This run uses the ASAP7 PDK with modified .lib files. The gates' delay, capacitance and power values were changed, so the results differ from those of the original ASAP7. The other PDK files (.lef, .gds, wire RC) are unchanged.

===== src/rtl/serial_mag_comparator.sv =====
// Bit-serial unsigned magnitude comparator: captures A/B on a start handshake, walks the
// bits MSB-first one per clock, and presents a one-hot GT/EQ/LT result on a result handshake.
module serial_mag_comparator #(
  parameter int WIDTH      = 8,
  parameter int EARLY_EXIT = 1
) (
  input  logic             clk,
  input  logic             rst_n,
  input  logic             start_valid,
  output logic             start_ready,
  input  logic [WIDTH-1:0] a,
  input  logic [WIDTH-1:0] b,
  output logic             res_valid,
  input  logic             res_ready,
  output logic             gt,
  output logic             eq,
  output logic             lt,
  output logic             busy
);

  localparam int IW = (WIDTH > 1) ? $clog2(WIDTH) : 1;

  typedef enum logic [1:0] {
    S_IDLE,
    S_SCAN,
    S_DONE
  } state_t;

  state_t           r_state;
  logic [WIDTH-1:0] r_a_sh;
  logic [WIDTH-1:0] r_b_sh;
  logic [IW-1:0]    r_idx;
  logic             r_diff;
  logic             r_start_ready;
  logic             r_res_valid;
  logic             r_busy;
  logic             r_gt;
  logic             r_eq;
  logic             r_lt;

  logic w_a_bit;
  logic w_b_bit;
  logic w_differ;
  logic w_last;

  assign w_a_bit  = r_a_sh[WIDTH-1];
  assign w_b_bit  = r_b_sh[WIDTH-1];
  assign w_differ = w_a_bit ^ w_b_bit;
  assign w_last   = ((EARLY_EXIT != 0) && w_differ) || (r_idx == '0);

  always_ff @(posedge clk or negedge rst_n) begin
    if (!rst_n) begin
      r_state       <= S_IDLE;
      r_a_sh        <= '0;
      r_b_sh        <= '0;
      r_idx         <= '0;
      r_diff        <= 1'b0;
      r_start_ready <= 1'b1;
      r_res_valid   <= 1'b0;
      r_busy        <= 1'b0;
      r_gt          <= 1'b0;
      r_eq          <= 1'b0;
      r_lt          <= 1'b0;
    end else begin
      case (r_state)
        S_IDLE: begin
          if (start_valid) begin
            r_a_sh        <= a;
            r_b_sh        <= b;
            r_idx         <= IW'(WIDTH - 1);
            r_diff        <= 1'b0;
            r_gt          <= 1'b0;
            r_eq          <= 1'b0;
            r_lt          <= 1'b0;
            r_start_ready <= 1'b0;
            r_busy        <= 1'b1;
            r_state       <= S_SCAN;
          end
        end
        S_SCAN: begin
          // Only the first difference decides; later bits are ignored once r_diff is set.
          if (w_differ && !r_diff) begin
            r_gt   <= w_a_bit;
            r_lt   <= w_b_bit;
            r_diff <= 1'b1;
          end
          if (w_last) begin
            r_eq        <= !(r_diff || w_differ);
            r_res_valid <= 1'b1;
            r_state     <= S_DONE;
          end else begin
            r_a_sh <= r_a_sh << 1;
            r_b_sh <= r_b_sh << 1;
            r_idx  <= r_idx - IW'(1);
          end
        end
        S_DONE: begin
          if (res_ready) begin
            r_res_valid   <= 1'b0;
            r_busy        <= 1'b0;
            r_start_ready <= 1'b1;
            r_state       <= S_IDLE;
          end
        end
        default: r_state <= S_IDLE;
      endcase
    end
  end

  assign start_ready = r_start_ready;
  assign res_valid   = r_res_valid;
  assign busy        = r_busy;
  assign gt          = r_gt;
  assign eq          = r_eq;
  assign lt          = r_lt;

endmodule


===== config.mk =====
export PLATFORM = asap7
export DESIGN_NAME = serial_mag_comparator
export DESIGN_NICKNAME = d
export VERILOG_FILES = /design/src/rtl/serial_mag_comparator.sv
export SDC_FILE = /design/constraint.sdc
export NUM_CORES = 1
export LEC_CHECK = 0
export ABC_AREA = 0
export BUFFER_PORTS_ARGS = -buffer_cell BUFx3_ASAP7_75t_R
export CAP_MARGIN = 5
export CORE_MARGIN = 1
export CORE_UTILIZATION = 59
export CORNER = TC
export CTS_BUF_LIST = BUFx8_ASAP7_75t_R
export CTS_CLUSTER_SIZE = 12
export DETAILED_ROUTE_END_ITERATION = 16
export PLACE_DENSITY = 0.83
export SLEW_MARGIN = 0
export SYNTH_ARGS = -nofsm -noshare
export SYNTH_HDL_FRONTEND = slang
export SYNTH_SLANG_ARGS = --single-unit
export TC_NLDM_LIB_FILES = /design/modified/asap7sc7p5t_AO_RVT_TT_nldm_211120.lib /design/modified/asap7sc7p5t_INVBUF_RVT_TT_nldm_220122.lib /design/modified/asap7sc7p5t_OA_RVT_TT_nldm_211120.lib /design/modified/asap7sc7p5t_SIMPLE_RVT_TT_nldm_211120.lib /design/modified/asap7sc7p5t_SEQ_RVT_TT_nldm_220123.lib
export TNS_END_PERCENT = 100

===== constraint.sdc =====
# times in ps, capacitances in fF
create_clock -name clk -period 370 [get_ports clk]
set_clock_uncertainty 10 [all_clocks]
set_input_delay 37 -clock clk [delete_from_list [all_inputs] [get_ports clk]]
set_output_delay 37 -clock clk [all_outputs]
set_load 0.5 [all_outputs]

===== asap7_excerpts/config.mk =====
# Some lines of asap7/config.mk
# The design's config.mk overrides what is set with ?=.
export DONT_USE_CELLS          = *x1p*_ASAP7* *xp*_ASAP7*
export DONT_USE_CELLS          += SDF* ICG*
export PLACE_DENSITY ?= 0.60
export MIN_ROUTING_LAYER       ?= M2
export MIN_CLK_ROUTING_LAYER   ?= M4
export MAX_ROUTING_LAYER       ?= M7

===== asap7_excerpts/tech.lef =====
# Some lines of asap7/lef/asap7_tech_1x_201209.lef
LAYER M2
  TYPE ROUTING ;
  DIRECTION HORIZONTAL ;
  WIDTH 0.018 ;
  PITCH 0.045 0.036 ;
END M2
LAYER M3
  TYPE ROUTING ;
  DIRECTION VERTICAL ;
  PITCH 0.036 ;
  WIDTH 0.018 ;
END M3
LAYER M4
  TYPE ROUTING ;
  DIRECTION HORIZONTAL ;
  PITCH 0.048 ;
  WIDTH 0.024 ;
END M4
LAYER M5
  TYPE ROUTING ;
  DIRECTION VERTICAL ;
  PITCH 0.048 ;
  WIDTH 0.024 ;
END M5
LAYER M6
  TYPE ROUTING ;
  DIRECTION HORIZONTAL ;
  PITCH 0.064 ;
  WIDTH 0.032 ;
END M6
LAYER M7
  TYPE ROUTING ;
  DIRECTION VERTICAL ;
  PITCH 0.064 ;
  WIDTH 0.032 ;
  TYPE ROUTING ;
  DIRECTION VERTICAL ;
END M7
# Some lines of asap7/lef/asap7sc7p5t_28_R_1x_220121a.lef
SITE asap7sc7p5t
  CLASS CORE ;
  SIZE 0.054 BY 0.270 ;
END asap7sc7p5t

===== asap7_excerpts/setRC.tcl =====
# Some lines of asap7/setRC.tcl
# kohm/um and fF/um, for estimates until the routed wires are extracted.
set_layer_rc -layer M2 -resistance 4.62311E-02 -capacitance 1.84542E-01
set_layer_rc -layer M3 -resistance 3.63251E-02 -capacitance 1.53955E-01
set_layer_rc -layer M4 -resistance 2.03083E-02 -capacitance 1.89434E-01
set_layer_rc -layer M5 -resistance 1.93005E-02 -capacitance 1.71593E-01
set_layer_rc -layer M6 -resistance 1.18619E-02 -capacitance 1.76146E-01
set_layer_rc -layer M7 -resistance 1.25311E-02 -capacitance 1.47030E-01
set_wire_rc -signal -resistance 3.23151E-02 -capacitance 1.73323E-01
set_wire_rc -clock -resistance 5.13971E-02 -capacitance 1.44549E-01

===== asap7_excerpts/modified/cells.lib =====
/* modified .lib: these are not the original PDK's values */
/* Excerpt of the modified library that the flow read. Cells: for some kinds of gate, the type with
   the most total area after synthesis of run 1. It also covers part of the worst setup path after
   layout of run 1. Some of that path's arcs have their delay table, with only the index points near
   the path's slews and loads. Of an arc's conditions, only those that set its delay on the path are
   kept. The other tables are samples, cut to their first index points. Units and nominal
   conditions, the same in each file, are given once. Other cells, attributes and tables are
   omitted. */
/* /design/modified/asap7sc7p5t_AO_RVT_TT_nldm_211120.lib (modified) */
library (asap7sc7p5t_AO_RVT_TT_nldm_211120) {
  delay_model : table_lookup;
  capacitive_load_unit (1,ff);
  leakage_power_unit : "1pW";
  time_unit : "1ps";
  voltage_unit : "1V";
  input_threshold_pct_fall : 50;
  input_threshold_pct_rise : 50;
  nom_voltage : 0.7;
  output_threshold_pct_fall : 50;
  output_threshold_pct_rise : 50;
  slew_lower_threshold_pct_fall : 10;
  slew_lower_threshold_pct_rise : 10;
  slew_upper_threshold_pct_fall : 90;
  slew_upper_threshold_pct_rise : 90;
  lu_table_template (delay_template_7x7_x1) {
    variable_1 : input_net_transition;
    variable_2 : total_output_net_capacitance;
  }
  cell (AO32x1_ASAP7_75t_R) {
    area : 0.11664;
    leakage_power () {
      value : 80.8846;
    }
    pin (Y) {
      direction : output;
      function : "(A1 * A2 * A3) + (B1 * B2)";
      max_capacitance : 46.08;
      timing () {
        related_pin : "B1";
        timing_sense : positive_unate;
        timing_type : combinational;
        when : "(A1 * A2 * !A3 * B2)";
        cell_fall (delay_template_7x7_x1) {
          index_1 ("40, 80, 160");
          index_2 ("1.44, 2.88, 5.76");
          values ( \
            "71.2547, 80.723, 97.6698", \
            "88.2979, 98.2296, 115.508", \
            "112.045, 122.387, 139.849" \
          );
        }
      }
    }
    pin (A1) {
      direction : input;
      capacitance : 0.502399;
      rise_capacitance : 0.498511;
      fall_capacitance : 0.502399;
    }
    pin (A2) {
      direction : input;
      capacitance : 0.416872;
      rise_capacitance : 0.416872;
      fall_capacitance : 0.413182;
    }
    pin (A3) {
      direction : input;
      capacitance : 0.465327;
      rise_capacitance : 0.465327;
      fall_capacitance : 0.461051;
    }
    pin (B1) {
      direction : input;
      capacitance : 0.443051;
      rise_capacitance : 0.443051;
      fall_capacitance : 0.443037;
    }
    pin (B2) {
      direction : input;
      capacitance : 0.401133;
      rise_capacitance : 0.401133;
      fall_capacitance : 0.395474;
    }
  }
}
/* /design/modified/asap7sc7p5t_INVBUF_RVT_TT_nldm_220122.lib (modified) */
library (asap7sc7p5t_INVBUF_RVT_TT_nldm_211120) {
  lu_table_template (delay_template_7x7_x1) {
    variable_1 : input_net_transition;
    variable_2 : total_output_net_capacitance;
  }
  cell (BUFx2_ASAP7_75t_R) {
    area : 0.0729;
    leakage_power () {
      value : 144.612;
    }
    pin (Y) {
      direction : output;
      function : "A";
      max_capacitance : 92.16;
      timing () {
        related_pin : "A";
        timing_sense : positive_unate;
        timing_type : combinational;
        cell_rise (delay_template_7x7_x1) {
          index_1 ("5, 10, 20");
          index_2 ("1.44, 2.88, 5.76");
          values ( \
            "26.9084, 32.1767, 41.6702", \
            "29.733, 34.8906, 44.558", \
            "34.8661, 40.0586, 49.5101" \
          );
        }
      }
    }
    pin (A) {
      direction : input;
      capacitance : 0.560993;
      rise_capacitance : 0.560993;
      fall_capacitance : 0.560941;
    }
  }
  cell (INVx1_ASAP7_75t_R) {
    area : 0.04374;
    leakage_power () {
      value : 36.8343;
    }
    pin (Y) {
      direction : output;
      function : "!A";
      max_capacitance : 46.08;
    }
    pin (A) {
      direction : input;
      capacitance : 0.632327;
      rise_capacitance : 0.632327;
      fall_capacitance : 0.63204;
    }
  }
  cell (INVx5_ASAP7_75t_R) {
    area : 0.10206;
    pin (Y) {
      direction : output;
      function : "!A";
      max_capacitance : 184.32;
      timing () {
        related_pin : "A";
        timing_sense : negative_unate;
        timing_type : combinational;
        cell_fall (delay_template_7x7_x1) {
          index_1 ("80, 160");
          index_2 ("2.88, 5.76");
          values ( \
            "22.2683, 30.4857", \
            "28.6284, 40.0434" \
          );
        }
      }
    }
    pin (A) {
      direction : input;
      capacitance : 2.96564;
      rise_capacitance : 2.96509;
      fall_capacitance : 2.96564;
    }
  }
}
/* /design/modified/asap7sc7p5t_OA_RVT_TT_nldm_211120.lib (modified) */
library (asap7sc7p5t_OA_RVT_TT_nldm_211120) {
  lu_table_template (delay_template_7x7_x1) {
    variable_1 : input_net_transition;
    variable_2 : total_output_net_capacitance;
  }
  power_lut_template (power_template_7x7_x1) {
    variable_1 : input_transition_time;
    variable_2 : total_output_net_capacitance;
  }
  cell (OA21x2_ASAP7_75t_R) {
    area : 0.10206;
    leakage_power () {
      value : 199.161;
    }
    pin (Y) {
      direction : output;
      function : "(A1 * B) + (A2 * B)";
      max_capacitance : 92.16;
      timing () {
        related_pin : "A1";
        timing_sense : positive_unate;
        timing_type : combinational;
        cell_rise (delay_template_7x7_x1) {
          index_1 ("5, 10");
          index_2 ("1.44, 2.88, 5.76");
          values ( \
            "25.6626, 30.1495, 37.9372", \
            "27.513, 31.9968, 39.7749" \
          );
        }
      }
      internal_power () {
        related_pin : "B";
        when : "(!A1 * A2)";
        rise_power (power_template_7x7_x1) {
          index_1 ("5, 10");
          index_2 ("1.44, 2.88, 5.76");
          values ( \
            "0.133873, 0.140342, 0.146906", \
            "0.131019, 0.137293, 0.144025" \
          );
        }
      }
    }
    pin (A1) {
      direction : input;
      capacitance : 0.460388;
      rise_capacitance : 0.45413;
      fall_capacitance : 0.460388;
    }
    pin (A2) {
      direction : input;
      capacitance : 0.48546;
      rise_capacitance : 0.484657;
      fall_capacitance : 0.48546;
    }
    pin (B) {
      direction : input;
      capacitance : 0.475303;
      rise_capacitance : 0.475303;
      fall_capacitance : 0.469042;
    }
  }
}
/* /design/modified/asap7sc7p5t_SIMPLE_RVT_TT_nldm_211120.lib (modified) */
library (asap7sc7p5t_SIMPLE_RVT_TT_nldm_211120) {
  lu_table_template (delay_template_7x7_x1) {
    variable_1 : input_net_transition;
    variable_2 : total_output_net_capacitance;
  }
  power_lut_template (power_template_7x7_x1) {
    variable_1 : input_transition_time;
    variable_2 : total_output_net_capacitance;
  }
  cell (AND4x1_ASAP7_75t_R) {
    area : 0.10206;
    leakage_power () {
      value : 73.7022;
    }
    pin (Y) {
      direction : output;
      function : "(A * B * C * D)";
      max_capacitance : 46.08;
      timing () {
        related_pin : "A";
        timing_sense : positive_unate;
        timing_type : combinational;
        cell_rise (delay_template_7x7_x1) {
          index_1 ("5, 10, 20");
          index_2 ("0.72, 1.44");
          values ( \
            "30.1145, 34.8313", \
            "31.4052, 36.1624", \
            "34.3932, 39.1051" \
          );
        }
      }
    }
    pin (A) {
      direction : input;
      capacitance : 0.600566;
      rise_capacitance : 0.599398;
      fall_capacitance : 0.600566;
    }
    pin (B) {
      direction : input;
      capacitance : 0.558046;
      rise_capacitance : 0.558046;
      fall_capacitance : 0.546581;
    }
    pin (C) {
      direction : input;
      capacitance : 0.554797;
      rise_capacitance : 0.554797;
      fall_capacitance : 0.541451;
    }
    pin (D) {
      direction : input;
      capacitance : 0.573457;
      rise_capacitance : 0.573457;
      fall_capacitance : 0.56035;
    }
  }
  cell (NAND2x1_ASAP7_75t_R) {
    area : 0.08748;
    leakage_power () {
      value : 103.096;
    }
    pin (Y) {
      direction : output;
      function : "(!A) + (!B)";
      max_capacitance : 46.08;
      timing () {
        related_pin : "A";
        timing_sense : negative_unate;
        timing_type : combinational;
        cell_rise (delay_template_7x7_x1) {
          index_1 ("5, 10, 20");
          index_2 ("0.72, 1.44");
          values ( \
            "17.7448, 22.8136", \
            "20.6782, 25.9133", \
            "26.9337, 32.0702" \
          );
        }
      }
    }
    pin (A) {
      direction : input;
      capacitance : 0.742637;
      rise_capacitance : 0.742637;
      fall_capacitance : 0.715478;
    }
    pin (B) {
      direction : input;
      capacitance : 0.742748;
      rise_capacitance : 0.741632;
      fall_capacitance : 0.742748;
    }
  }
  cell (NOR2x1_ASAP7_75t_R) {
    area : 0.08748;
    leakage_power () {
      value : 60.7265;
    }
    pin (Y) {
      direction : output;
      function : "(!A * !B)";
      max_capacitance : 46.08;
      timing () {
        related_pin : "A";
        timing_sense : negative_unate;
        timing_type : combinational;
        cell_rise (delay_template_7x7_x1) {
          index_1 ("5, 10");
          index_2 ("0.72, 1.44");
          values ( \
            "17.8526, 23.2494", \
            "20.7449, 26.1843" \
          );
        }
      }
    }
    pin (A) {
      direction : input;
      capacitance : 0.741006;
      rise_capacitance : 0.71317;
      fall_capacitance : 0.741006;
    }
    pin (B) {
      direction : input;
      capacitance : 0.752713;
      rise_capacitance : 0.752713;
      fall_capacitance : 0.750885;
    }
  }
  cell (OR3x1_ASAP7_75t_R) {
    area : 0.08748;
    leakage_power () {
      value : 94.835;
    }
    pin (Y) {
      direction : output;
      function : "(A) + (B) + (C)";
      max_capacitance : 46.08;
      timing () {
        related_pin : "B";
        timing_sense : positive_unate;
        timing_type : combinational;
        cell_fall (delay_template_7x7_x1) {
          index_1 ("10, 20, 40");
          index_2 ("2.88, 5.76, 11.52");
          values ( \
            "40.3796, 51.2901, 71.5563", \
            "42.9169, 53.829, 74.1103", \
            "47.7639, 58.7116, 78.9824" \
          );
        }
      }
      internal_power () {
        related_pin : "C";
        rise_power (power_template_7x7_x1) {
          index_1 ("5, 10");
          index_2 ("0.72, 1.44");
          values ( \
            "0.102394, 0.106678", \
            "0.098619, 0.102823" \
          );
        }
      }
    }
    pin (A) {
      direction : input;
      capacitance : 0.473207;
      rise_capacitance : 0.473207;
      fall_capacitance : 0.47153;
    }
    pin (B) {
      direction : input;
      capacitance : 0.44245;
      rise_capacitance : 0.433394;
      fall_capacitance : 0.44245;
    }
    pin (C) {
      direction : input;
      capacitance : 0.442678;
      rise_capacitance : 0.432778;
      fall_capacitance : 0.442678;
    }
  }
  cell (TIEHIx1_ASAP7_75t_R) {
    area : 0.04374;
    leakage_power () {
      value : 1.23633;
    }
    pin (H) {
      direction : output;
      function : "1";
    }
  }
  cell (XNOR2x2_ASAP7_75t_R) {
    area : 0.16038;
    leakage_power () {
      value : 179.768;
    }
    pin (Y) {
      direction : output;
      function : "(A * B) + (!A * !B)";
      max_capacitance : 92.16;
      timing () {
        related_pin : "A";
        timing_sense : positive_unate;
        timing_type : combinational;
        when : "B";
        cell_rise (delay_template_7x7_x1) {
          index_1 ("5, 10");
          index_2 ("1.44, 2.88");
          values ( \
            "28.377, 33.166", \
            "29.8732, 34.6616" \
          );
        }
      }
    }
    pin (A) {
      direction : input;
      capacitance : 1.03101;
      rise_capacitance : 1.0265;
      fall_capacitance : 1.03101;
    }
    pin (B) {
      direction : input;
      capacitance : 0.996769;
      rise_capacitance : 0.996769;
      fall_capacitance : 0.885916;
    }
  }
}
/* /design/modified/asap7sc7p5t_SEQ_RVT_TT_nldm_220123.lib (modified) */
library (asap7sc7p5t_SEQ_RVT_TT_nldm_220123) {
  lu_table_template (delay_template_7x7) {
    variable_1 : input_net_transition;
    variable_2 : total_output_net_capacitance;
  }
  power_lut_template (passive_power_template_7x1) {
    variable_1 : input_transition_time;
  }
  cell (DFFASRHQNx1_ASAP7_75t_R) {
    area : 0.37908;
    leakage_power () {
      value : 366.465;
    }
    pin (QN) {
      direction : output;
      function : "IQN";
      max_capacitance : 46.08;
      timing () {
        related_pin : "CLK";
        timing_sense : non_unate;
        timing_type : rising_edge;
        cell_rise (delay_template_7x7) {
          index_1 ("20, 40");
          index_2 ("5.76, 11.52, 23.04");
          values ( \
            "111.14, 143.215, 203.733", \
            "118.503, 150.546, 211.271" \
          );
        }
      }
    }
    pin (CLK) {
      direction : input;
      capacitance : 0.407351;
      rise_capacitance : 0.407351;
      fall_capacitance : 0.405764;
      internal_power () {
        when : "(!D * !RESETN * !SETN * !QN)";
        rise_power (passive_power_template_7x1) {
          index_1 ("5, 10, 20");
          values ( \
            "0.157538, 0.155824, 0.152945" \
          );
        }
      }
    }
    pin (D) {
      direction : input;
      capacitance : 0.494278;
      rise_capacitance : 0.494278;
      fall_capacitance : 0.491704;
    }
    pin (RESETN) {
      direction : input;
      capacitance : 0.651015;
      rise_capacitance : 0.651015;
      fall_capacitance : 0.648845;
    }
    pin (SETN) {
      direction : input;
      capacitance : 0.949916;
      rise_capacitance : 0.947971;
      fall_capacitance : 0.949916;
    }
    ff (IQN,IQNN) {
      clear : "!SETN";
      clocked_on : "CLK";
      next_state : "!D";
      preset : "!RESETN";
    }
  }
}

The following results are with the modified .lib, not the original.
; Word level (Yosys, flattened, before mapping)
; Cells that the tools add are included.
[classes]
add_sub_neg = 1
eq_ne = 7
n_mux = 29
bitwise_logic = 1
n_reduce_logical = 16
[op_table]
columns = cell, count
row1 = 8-bit 2-to-1 mux, 4
row2 = 8-bit one-hot mux with 2 select lines, 2
row3 = 3-bit AND reduction, 6
row4 = 1-bit one-hot mux with 2 select lines, 7
row5 = 2-bit inequality test (second input constant), 5
row6 = 1-bit 2-to-1 mux, 9
row7 = 2-bit 2-to-1 mux, 3
row8 = 3-bit 2-to-1 mux, 2
row9 = 2-bit one-hot mux with 3 select lines, 1
row10 = 3-bit one-hot mux with 2 select lines, 1
row11 = 2-bit nonzero test, 3
row12 = 3-bit zero test, 1
row13 = 3-bit by 1-bit subtractor with 3-bit output (second input constant), 1
row14 = 2-bit by 1-bit equality test with 1-bit output (second input constant), 1
row15 = 2-bit equality test (second input constant), 1
row16 = 1-bit zero test, 2
row17 = 2-bit zero test, 1
row18 = 1-bit logical OR, 2
row19 = 1-bit logical AND, 1
row20 = 1-bit XOR, 1
[totals]
ff_bits = 28
out_inout_bits = 6
wordCells = 65

; Depth between registers and ports, before layout
; Gate-level depths: netlist of run 1.
[logic_depth]
ltp_word = 5
mapped_depth = 7

; Worst setup path after synthesis of run 1
; No wires, ideal clock.
[synth_timing]
path_kind = reg-to-reg
start = register r_idx[0]
end = register r_eq (netlist: eq)
setup_ps = 24.7
arrival_time_ps = 314.9
required_ps = 335.3
path_slack_ps = 20.4
stages_incl_launch_ff = 6
cell_sequence = DFFASRHQNx1 NAND3x1 AO21x1 OA211x2 OR2x2 BUFx6f
[synth_between]
elab_chain_cells = 4
[synth_lines]
columns = element, line
row1 = from (decl), 32  ; logic [IW-1:0] r_idx;
row2 = from (signal assigned), 70  ; r_idx <= IW'(WIDTH - 1);
row3 = from (signal assigned), 94  ; r_idx <= r_idx - IW'(1);
row4 = 3-bit zero test, 49  ; assign w_last = ((EARLY_EXIT != 0) && w_differ) || (r_idx == '0);
row5 = 1-bit logical OR, 49
row6 = 2-bit inequality test (no source line), --
row7 = 3-bit AND reduction (no source line), --
row8 = to (signal assigned), 88  ; r_eq <= !(r_diff || w_differ);
row9 = to (decl), 38  ; logic r_eq;
; Every way passes these cells.
; A chain may end at the register's enable or synchronous reset.

; Worst setup path in the final report of run 1
[layout_timing]
start = register r_state[1]
end = register r_a_sh[7]
[layout_between]
elab_chain_cells = 3
[layout_lines]
columns = element, line
row1 = from (decl), 29  ; state_t r_state;
row2 = from (signal assigned), 53  ; r_state <= S_IDLE;
row3 = from (signal assigned), 77  ; r_state <= S_SCAN;
row4 = from (signal assigned), 90  ; r_state <= S_DONE;
row5 = 2-bit by 1-bit equality test with 1-bit output / 2-bit zero test (equally long branches), 65  ; case (r_state)
row6 = 2-bit inequality test (no source line) / 2-bit nonzero test (equally long branches), --
row7 = 3-bit AND reduction (no source line), --
row8 = to (signal assigned), 92  ; r_a_sh <= r_a_sh << 1;
row9 = to (decl), 30  ; logic [WIDTH-1:0] r_a_sh;
; Parallel ways exist; a longest one is shown, timed or not.

; Cells and area after synthesis of run 1, for the excerpt's cell types
[synth_cell_usage]
columns = cell, count, total_area_um2
row1 = DFFASRHQNx1, 28, 10.614
row2 = OR3x1, 28, 2.449
row3 = OA21x2, 15, 1.531
row4 = INVx1, 28, 1.225
row5 = AO32x1, 6, 0.700
row6 = AND4x1, 5, 0.510
row7 = BUFx2, 6, 0.437
row8 = NAND2x1, 3, 0.262
row9 = NOR2x1, 2, 0.175
row10 = XNOR2x2, 1, 0.160
row11 = INVx5, 1, 0.102
row12 = TIEHIx1, 1, 0.044
row13 = types not in the excerpt (16), 47, 5.555
row14 = all cells, 171, 23.765

; Slew, load and delay along the final worst setup path of run 1
; Loads are pin plus wire capacitance. Wire resistance can move a delay away from a plain table lookup.
[layout_launch]
path_kind = reg-to-reg
launch_clk_at_ps = 74.9
[layout_arcs]
columns = cell, pins, edge_in_out, wire_delay_in_ps, in_slew_ps, fanout, load_cap_fF, arc_delay_ps
row1 = DFFASRHQNx1, CLK -> QN, rise -> rise, 0.0, 27.5, 6, 6.93, 119.9
row2 = INVx5, A -> Y, rise -> fall, 1.0, 99.4, 7, 4.19, 27.8
row3 = OR3x1, B -> Y, fall -> fall, 0.2, 35.1, 10, 6.98, 61.5
row4 = AO32x1, B1 -> Y, fall -> fall, 0.2, 59.2, 1, 1.47, 79.6
row5 = AOI21x1, A2 -> Y, fall -> rise, 0.2, 30.1, 1, 0.66, 26.2
[layout_path_end]
arrival_time_ps = 391.5
required_ps = 411.2
path_slack_ps = 19.7

The following results are with the modified .lib, not the original.
==> results.py, run 1 <==
metrics = {
    "clocking": {
        "post_cts.repair.setup_buffers": 0,
        "clock_latency_ps": 75,
        "clock_sinks": 28,
        "clk_path_buf_depth": 2,
        "cts_made_buffers": 3,
        "tritoncts": "built",
        "clkTransAtPathRegs_ps": 27,
        "cts-root-buf": "BUFx8",
        "htree_levels": 1,
    },
    "synthesis": {
        "synth_cells": 171,
        "synth-simple-area-share_pct": 19.6,
        "synth_fa_ha_area_share_pct": 0,
        "synth_top_area_share_pct": 44.7,
        "syn_area_um2": 23.8,
        "synth_cell_types": 28,
        "synth-xor-area-share_pct": 1.35,
        "yosysWarnings": 1,
        "yosysSeqAreaShare_pct": 44.7,
        "ys_ff_latch": 28,
        "synth_top_area_cell": "DFFASRHQNx1",
        "synth_comb_area_leader": "compound AO/OA/AOI/OAI gates",
        "syn_avg_cell_area_um2": 0.139,
        "synth_compound_area_share_pct": 23.9,
        "ys_top_cells_by_area": "DFFASRHQNx1, OR3x1, OA21x2",
    },
    "pwr": {
        "p_leak_nw": 21.4,
        "irDropWorstVdd_mv": 4.72,
        "power_per_cell_area_nw_per_um2": 13800,
        "cell_internal_pwr_mw": 0.222,
        "pwr-share-comb_pct": 57.2,
        "seqPwrFrac_pct": 27.8,
        "switching_share_pct": 45.8,
        "pwr-share-clk_pct": 15.0,
        "p_sw_mw": 0.188,
    },
    "layout": {
        "fin_nets": 261,
        "num_antenna_cells": 0,
        "utilization_pct": 75.9,
        "area_growth_pct": 25.3,
        "drive_gt1_share_pct": 33.8,
    },
    "timing": {
        "tightest_slew_ps": 168,
        "drv_slew": 0,
        "fmaxAchievable_ghz": 2.85,
        "setup_violations": 0,
        "rsz0062_at_grt": "false",
        "tns_ps": 0,
        "slew_headroom_pct": 47.6,
        "period_share_pct": 94.7,
        "hold_viol": 0,
        "finalCriticalPeriod_ps": 350,
    },
    "place": {
        "io_buffers": 25,
        "hpwl_um": 335,
        "place_congestion": 0.510,
    },
    "global_route": {
        "grt_max_degree": 28,
        "grt.total_usage_pct": 8.98,
        "overflow": 0,
        "grt_pass1_vias": 1768,
        "grt_pass1_wl_um": 791,
    },
    "die": {
        "rows": 23,
        "dieHeight_um": 8.35,
        "start_util_pct": 60.6,
        "die_x_um": 8.35,
        "die_area_um2": 69.7,
        "ios": 26,
        "core-area_um2": 39.2,
    },
    "setup_path": {
        "worstSetupPathType": "reg2reg",
        "startpoint_type": "flop",
        "cp_cell_sequence": "INVx5 > OR3x1 > AO32x1 > AOI21x1",
        "required_ps": 411,
        "cp-end-kind": "flop",
        "path_max_fanout": 10,
        "critPathMaxStageDelay_ps": 120,
        "crit_slowest_cell": "DFFASRHQNx1",
        "cp.arrival_ps": 392,
    },
    "routing": {
        "wl_m4_um": 51,
        "drt_wl_total_um": 474,
        "wl_m3_um": 253,
        "m2Wirelength_um": 148,
        "final_antenna_net_count": 0,
        "via_per_inst": 6.57,
        "wire_per_inst_um": 1.66,
        "first_pass_iters": 2,
        "drtIter0Drc": 28,
        "post-route-drc-count": 0,
        "num_vias": 1879,
    },
    "hold_path": {
        "min_path_type": "in2reg",
    },
    "flow_run": {
        "cap_violations": 0,
    },
    "outcome": {
        "outcome": "completed",
    },
}
==> synthesized netlist by cell type, drive strengths merged <==
library cell  instances
AND2                  4
AND3                  2
AND4                  5
AND5                  1
AO21                  5
AO32                  6
AOI21                 4
AOI22                 2
BUF                  10
DFFASRHQN            28
INV                  29
NAND2                 3
NAND3                 1
NOR2                  2
OA21                 15
OA211                 5
OAI21                13
OAI22                 1
OR2                   1
OR3                  28
OR4                   3
TIEHI                 1
XNOR2                 1
XOR2                  1
==> metrics by stage <==
step,worst slack [ps],area [um2],power (mW),std cells,hold WS [ps]
floorplan,20.4,24.9,0.317,198,-8.20
global placement,29.5,27.7,0.337,263,46.0
detailed placement,24.6,27.7,0.344,263,46.8
CTS,16.0,29.8,0.409,286,5.46
global route,13.2,29.8,0.426,286,5.70
finish,19.7,29.8,0.410,286,5.51
==> repair_timing <==
| action | CTS | global route |
|---|---|---|
| endpoints found under the hold margin | 44 | 0 |
| hold buffers | 19 | 0 |
| endpoints found under the setup margin | 0 | 1 |
| gates resized for setup | 0 | 1 |
==> placed cells by master (no fill, tap or decap), types with 6 or more instances in the layout <==
cell and n:
OAI21x1 13, TIEHIx1 28, BUFx2 19, DFFASRHQNx1 28
AO32x1 6, BUFx3 29, OR3x1 28, INVx1 28
OA21x2 15
==> layout make-up <==
cell class | count | area [um2]
well taps | 46 | 1.34
inverters | 29 | 1.33
fillers | 189 | 9.45
tie cells | 28 | 1.22
clock buffers | 4 | 0.700
repair buffers | 48 | 3.92
multi-input cells | 103 | 10.7
flip-flops and latches | 28 | 10.6
==> power by group through the flow <==
| stage | logic, mW | registers, mW | clock network, mW |
|---|---|---|---|
| finish | 0.234 | 0.114 | 0.0613 |
| global route | 0.246 | 0.116 | 0.0637 |
| floorplan | 0.208 | 0.109 | 0 |
| detailed placement | 0.229 | 0.115 | 0 |
| CTS | 0.234 | 0.114 | 0.0616 |
| global placement | 0.224 | 0.113 | 0 |
==> flip-flops by register name, summed over array words and instances (netlist names) <==
| register | flops |
|---|---|
| r_state | 2 |
| res_valid | 1 |
| r_a_sh | 8 |
| r_diff | 1 |
| r_idx | 3 |
| busy | 1 |
| r_b_sh | 8 |
| eq | 1 |
| lt | 1 |
| start_ready | 1 |
| gt | 1 |
==> critical path: cells and delay by family (launching register included) <==
family,cells,cell delay (ps)
DFF,1,120
and+or+nand+nor,1,62
buffers and inverters,1,28
AOI/OAI and AO/OA,2,106
==> worst paths after layout <==
kind                       cells after the start       start     endpoint  slack [ps]
min in group asynchronous                      4       rst_n  start_ready          12
setup / recovery                               4  r_state[1]    r_a_sh[7]          20
hold reg to reg                                2   r_b_sh[1]    r_b_sh[1]          71
max in group asynchronous                      5       rst_n    r_b_sh[6]         228
hold / removal                                 4   res_ready   r_state[1]           6
setup reg to reg                               4  r_state[1]    r_a_sh[7]          20
==> metal layers <==
layer / share of wire, % / global-route usage (%) / vias to the layer above
M1: - / - / 703
M6: 0 / 0 / 0
M5: 4.4 / 3.24 / 0
M4: 11 / 2.42 / 16
M2: 31 / 18.0 / 1030
M7: 0 / 0 / -
M3: 53 / 19.9 / 130
==> cells by family after synthesis <==
group	after synthesis
other	1
xor gates and xnor gates	2
buffers and inverters	39
AOI/OAI and AO/OA	51
and+or+nand+nor	50
DFF	28
No activity file was read; power rests on OpenSTA's default activity.
==> inputs of run 2 (changes only) <==
Settings changed: CELL_PAD_IN_SITES_DETAIL_PLACEMENT set to 0, CELL_PAD_IN_SITES_GLOBAL_PLACEMENT set to 1, CORE_UTILIZATION 59 to 47, PLACE_DENSITY 0.83 to unset, PLACE_DENSITY_LB_ADDON set to 0.1.
The following results are with the modified .lib, not the original.
==> run 2 against run 1 <==
Sequential power barely moved. Critical endpoint is now eq. Largest cell class unchanged. First-iteration DRC count grew 29%. Largest power group unchanged. Final area is 0.78% higher.
==> results.py, run 2 (synthesis results as in run 1) <==
metrics = {
    "outcome": {
        "outcome": "completed",
    },
    "place": {
        "place_congestion": 0.556,
        "place_area_um2": 28.0,
        "io_buffers": 25,
        "post-place-ws_ps": 18.9,
        "hpwl_um": 329,
    },
    "global_route": {
        "grt_pass1_vias": 1744,
        "grt_max_degree": 28,
        "overflow": 0,
        "grt.total_usage_pct": 7.40,
        "grt_pass1_wl_um": 772,
    },
    "routing": {
        "wire_per_inst_um": 1.58,
        "num_vias": 1794,
        "drt_wl_total_um": 465,
        "wl_m3_um": 244,
        "via_per_inst": 6.10,
        "wl_m4_um": 32,
        "first_pass_iters": 3,
        "drtIter0Drc": 36,
        "dr.max_layer_used": "M5",
        "final_antenna_net_count": 0,
        "post-route-drc-count": 0,
        "m2Wirelength_um": 173,
    },
    "timing": {
        "tightest_slew_ps": 169,
        "setup_violations": 0,
        "timing.final.ws_setup_ps": 15.9,
        "tns_ps": 0,
        "fmaxAchievable_ghz": 2.82,
        "drv_slew": 0,
        "finalCriticalPeriod_ps": 354,
        "rsz0062_at_grt": "false",
        "slew_headroom_pct": 47.2,
        "period_share_pct": 95.7,
        "hold_viol": 0,
    },
    "pwr": {
        "p_leak_nw": 21.5,
        "irDropWorstVdd_mv": 3.09,
        "power_per_cell_area_nw_per_um2": 13500,
        "fin_total_pwr_mw": 0.404,
    },
    "clocking": {
        "cts-root-buf": "BUFx8",
        "clock_sinks": 28,
        "cts_made_buffers": 3,
        "clock_latency_ps": 76,
        "tritoncts": "built",
        "htree_levels": 1,
        "post_cts.repair.setup_buffers": 0,
        "clkTransAtPathRegs_ps": 28,
        "clk_path_buf_depth": 2,
    },
    "setup_path": {
        "worstSetupPathType": "reg2reg",
        "startpoint_type": "flop",
        "cp.arrival_ps": 401,
        "cp-end-kind": "flop",
        "path_max_fanout": 6,
        "required_ps": 417,
    },
    "die": {
        "start_util_pct": 47.9,
        "ios": 26,
        "core-area_um2": 49.7,
        "die_area_um2": 83.0,
        "die_x_um": 9.11,
        "rows": 26,
        "dieHeight_um": 9.11,
    },
    "layout": {
        "top_regs": "r_a_sh: 8 flops, r_b_sh: 8 flops, r_idx: 3 flops",
        "num_antenna_cells": 0,
        "fin_nets": 263,
        "final_area_um2": 30.0,
        "final_common_cell": "BUFx3",
        "drive_gt1_share_pct": 33.9,
        "utilization_pct": 60.5,
        "area_growth_pct": 26.3,
        "layout_common_cells": "BUFx3, INVx1, OR3x1, DFFASRHQNx1, TIEHIx1",
    },
    "hold_path": {
        "min_path_type": "in2reg",
    },
    "flow_run": {
        "cap_violations": 0,
    },
}
-- run 2: cell count changes in the layout (fill, tap and decap cells not counted) --
cell    before  now
BUFx8        4    3
INVx3        0    1
AND3x2       1    0
BUFx3       29   31
AND3x1       1    2
-- run 2: per-layer routing --
metal | global-route usage [%] | vias up
M7 | 0 | -
M5 | 1.61 | 0
M4 | 1.85 | 16
M1 | - | 707
M2 | 16.2 | 993
M3 | 16.0 | 78
M6 | 0 | 0
-- run 2: worst paths after layout --
kind / from / to / slack [ps] / depth (start not counted)
max: r_idx[0] / eq / 16 / 4
min reg2reg: r_a_sh[2] / r_a_sh[2] / 72 / 2
min in group asynchronous: rst_n / start_ready / 13 / 4
max in group asynchronous: rst_n / r_a_sh[0] / 224 / 5
min: res_ready / r_state[1] / 5 / 4
max reg2reg: r_idx[0] / eq / 16 / 4
-- run 2: timing repair --
item	4_1_cts	5_1_grt
hold buffers	19	0
gates resized for setup	0	0
endpoints found under the hold margin	44	0
-- run 2: area by class of cell --
class / count / area (um2)
Tap cell: 52 / 1.52
Tie cell: 28 / 1.22
Timing Repair Buffer: 50 / 4.10
Fill cell: 277 / 19.6
Inverter: 29 / 1.33
Sequential cell: 28 / 10.6
Multi-Input combinational cell: 103 / 10.6
Clock buffer: 3 / 0.525
Clock inverter: 1 / 0.0729
-- run 2: worst max-delay path: stages, from the launching register on --
cell and delay [ps]:
DFFASRHQNx1 111, NAND3x1 85, AO21x1 67, OA211x2 42, OR2x2 21
-- run 2: report_power, final --
part	switching [mW]	internal (mW)	total (mW)	leakage (nW)
clock	0.0273	0.0275	0.0548	0.814
sequential	0.0326	0.0812	0.114	6.00
combinational	0.128	0.107	0.235	14.6
-- run 2: metrics by stage --
stage	std cells	hold WS, ps
2_1_floorplan	198	-8.20
3_3_place_gp	271	46.5
3_5_place_dp	271	47.0
4_1_cts	294	4.29
5_1_grt	294	5.35
6_report	294	4.69
==> inputs of run 3 (changes only) <==
Settings changed: CORE_UTILIZATION 47 to 45.
The following results are with the modified .lib, not the original.
==> run 3 against run 2 <==
Power shrank 1.2%. Combinational power about the same. Die area increased by 3.5%. Wire length rose by 1.9%. First-iteration DRC count increased by 39%. Sequential share of layout area rose by 0.29 points. Register-to-register slack is essentially flat. Highest routed layer unchanged.
==> results.py, run 3 (synthesis results as in run 1) <==
metrics = {
    "outcome": {
        "outcome": "completed",
    },
    "global_route": {
        "overflow": 0,
        "grt_pass1_wl_um": 785,
        "grt.total_usage_pct": 6.95,
        "grt_pass1_vias": 1743,
        "grt_max_degree": 28,
    },
    "clocking": {
        "clock_latency_ps": 75,
        "clk_path_buf_depth": 2,
        "clkTransAtPathRegs_ps": 27,
        "htree_levels": 1,
        "cts-root-buf": "BUFx8",
        "tritoncts": "built",
        "cts_made_buffers": 3,
        "clock_sinks": 28,
    },
    "die": {
        "rows": 26,
        "ios": 26,
        "dieHeight_um": 9.27,
        "core-area_um2": 50.8,
        "start_util_pct": 46.8,
        "die_x_um": 9.27,
        "die_area_um2": 85.9,
    },
    "pwr": {
        "p_sw_mw": 0.185,
        "irDropWorstVdd_mv": 2.71,
        "pwr-share-clk_pct": 12.9,
        "fin_total_pwr_mw": 0.399,
        "seqPwrFrac_pct": 28.3,
        "p_leak_nw": 21.2,
        "cell_internal_pwr_mw": 0.214,
        "power_per_cell_area_nw_per_um2": 13400,
        "pwr-share-comb_pct": 58.8,
        "switching_share_pct": 46.3,
    },
    "layout": {
        "num_antenna_cells": 0,
        "top_regs": "r_a_sh: 8 flops, r_b_sh: 8 flops, r_idx: 3 flops",
        "layout_common_cells": "INVx1, OR3x1, DFFASRHQNx1, TIEHIx1, BUFx3",
        "fillers": 281,
        "area_growth_pct": 25.3,
        "fin_nets": 260,
        "drive_gt1_share_pct": 33.2,
    },
    "place": {
        "hpwl_um": 329,
        "place_congestion": 0.527,
        "post-place-ws_ps": 5.61,
        "io_buffers": 25,
    },
    "routing": {
        "wire_per_inst_um": 1.63,
        "dr.max_layer_used": "M5",
        "final_antenna_net_count": 0,
        "post-route-drc-count": 0,
        "wl_m3_um": 235,
        "first_pass_iters": 3,
        "num_vias": 1802,
        "via_per_inst": 6.21,
        "wl_m4_um": 38,
        "drtIter0Drc": 50,
        "m2Wirelength_um": 185,
        "drt_wl_total_um": 474,
    },
    "timing": {
        "slew_headroom_pct": 47.8,
        "tightest_slew_ps": 167,
        "finalCriticalPeriod_ps": 354,
        "drv_slew": 0,
        "period_share_pct": 95.8,
        "timing.final.ws_setup_ps": 15.7,
        "hold_viol": 0,
        "fmaxAchievable_ghz": 2.82,
        "rsz0062_at_grt": "false",
        "setup_violations": 0,
        "tns_ps": 0,
        "hold_ws_ps": 1.49,
    },
    "setup_path": {
        "cp_cell_sequence": "NAND3x1 > AND4x1 > AND2x2 > AOI21x1",
        "cp.arrival_ps": 413,
        "crit_slowest_cell": "DFFASRHQNx1",
        "cp-end-kind": "flop",
        "worstSetupPathType": "reg2reg",
        "cp_num_buf_inv": 0,
        "required_ps": 429,
        "crit_family": "simple AND/OR/NAND/NOR gates",
        "startpoint_type": "flop",
        "critPathMaxStageDelay_ps": 109,
        "r2r_setup_slack_ps": 16,
        "path_max_fanout": 13,
    },
    "flow_run": {
        "cap_violations": 0,
    },
    "hold_path": {
        "min_path_type": "in2reg",
    },
}
[run 3: cell type report]
| type | instances | area [um2] | share of cell area (%) |
|---|---|---|---|
| clock buffers | 3 | 0.525 | 1.76 |
| flip-flops and latches | 28 | 10.6 | 35.7 |
| repair buffers | 47 | 3.91 | 13.1 |
| multi-input cells | 103 | 10.7 | 35.8 |
| inverters | 29 | 1.33 | 4.46 |
| well taps | 52 | 1.52 | 5.09 |
| tie cells | 28 | 1.22 | 4.11 |
[run 3: worst paths after layout]
kind / start / endpoint / cells after the start
setup / recovery: r_idx[0] / r_idx[0] / 4
hold / removal: b[5] / r_b_sh[5] / 4
setup reg to reg: r_idx[0] / r_idx[0] / 4
hold reg to reg: r_b_sh[2] / r_b_sh[2] / 2
max in group asynchronous: rst_n / r_a_sh[3] / 5
min in group asynchronous: rst_n / start_ready / 4
[run 3: power by group through the flow]
stage          clock (mW)  sequential, mW  combinational, mW
3_3_place_gp            0           0.114              0.228
3_5_place_dp            0           0.115              0.231
2_1_floorplan           0           0.109              0.208
5_1_grt            0.0554           0.116              0.248
6_report           0.0516           0.113              0.235
4_1_cts            0.0527           0.113              0.235
[run 3: per-layer routing]
layer | track usage, % | vias up
M7 | 0 | -
M6 | 0 | 0
M5 | 2.12 | 0
M4 | 2.08 | 14
M3 | 13.8 | 93
M2 | 15.9 | 995
M1 | - | 700
[run 3: worst reg2reg max path, delay by kind of cell, from the launching register on]
family	cells	stage delay (ps)
simple gates	3	213
compound gates	1	16
flops	1	109
[run 3: what timing repair did]
action / 4_1_cts / 5_1_grt
endpoints found under the setup margin: 1 / 0
endpoints found under the hold margin: 43 / 0
gates resized for setup: 1 / 0
setup buffers: 0 / 0
hold buffers: 18 / 0
[run 3: stage by stage]
step           utilization, %  instances  instance area (um2)
6_report                 58.6        290                 29.8
5_1_grt                  58.6        290                 29.8
4_1_cts                  58.6        290                 29.8
3_5_place_dp             55.0        269                 27.9
3_3_place_gp             55.0        269                 27.9
2_1_floorplan               -        198                 24.9
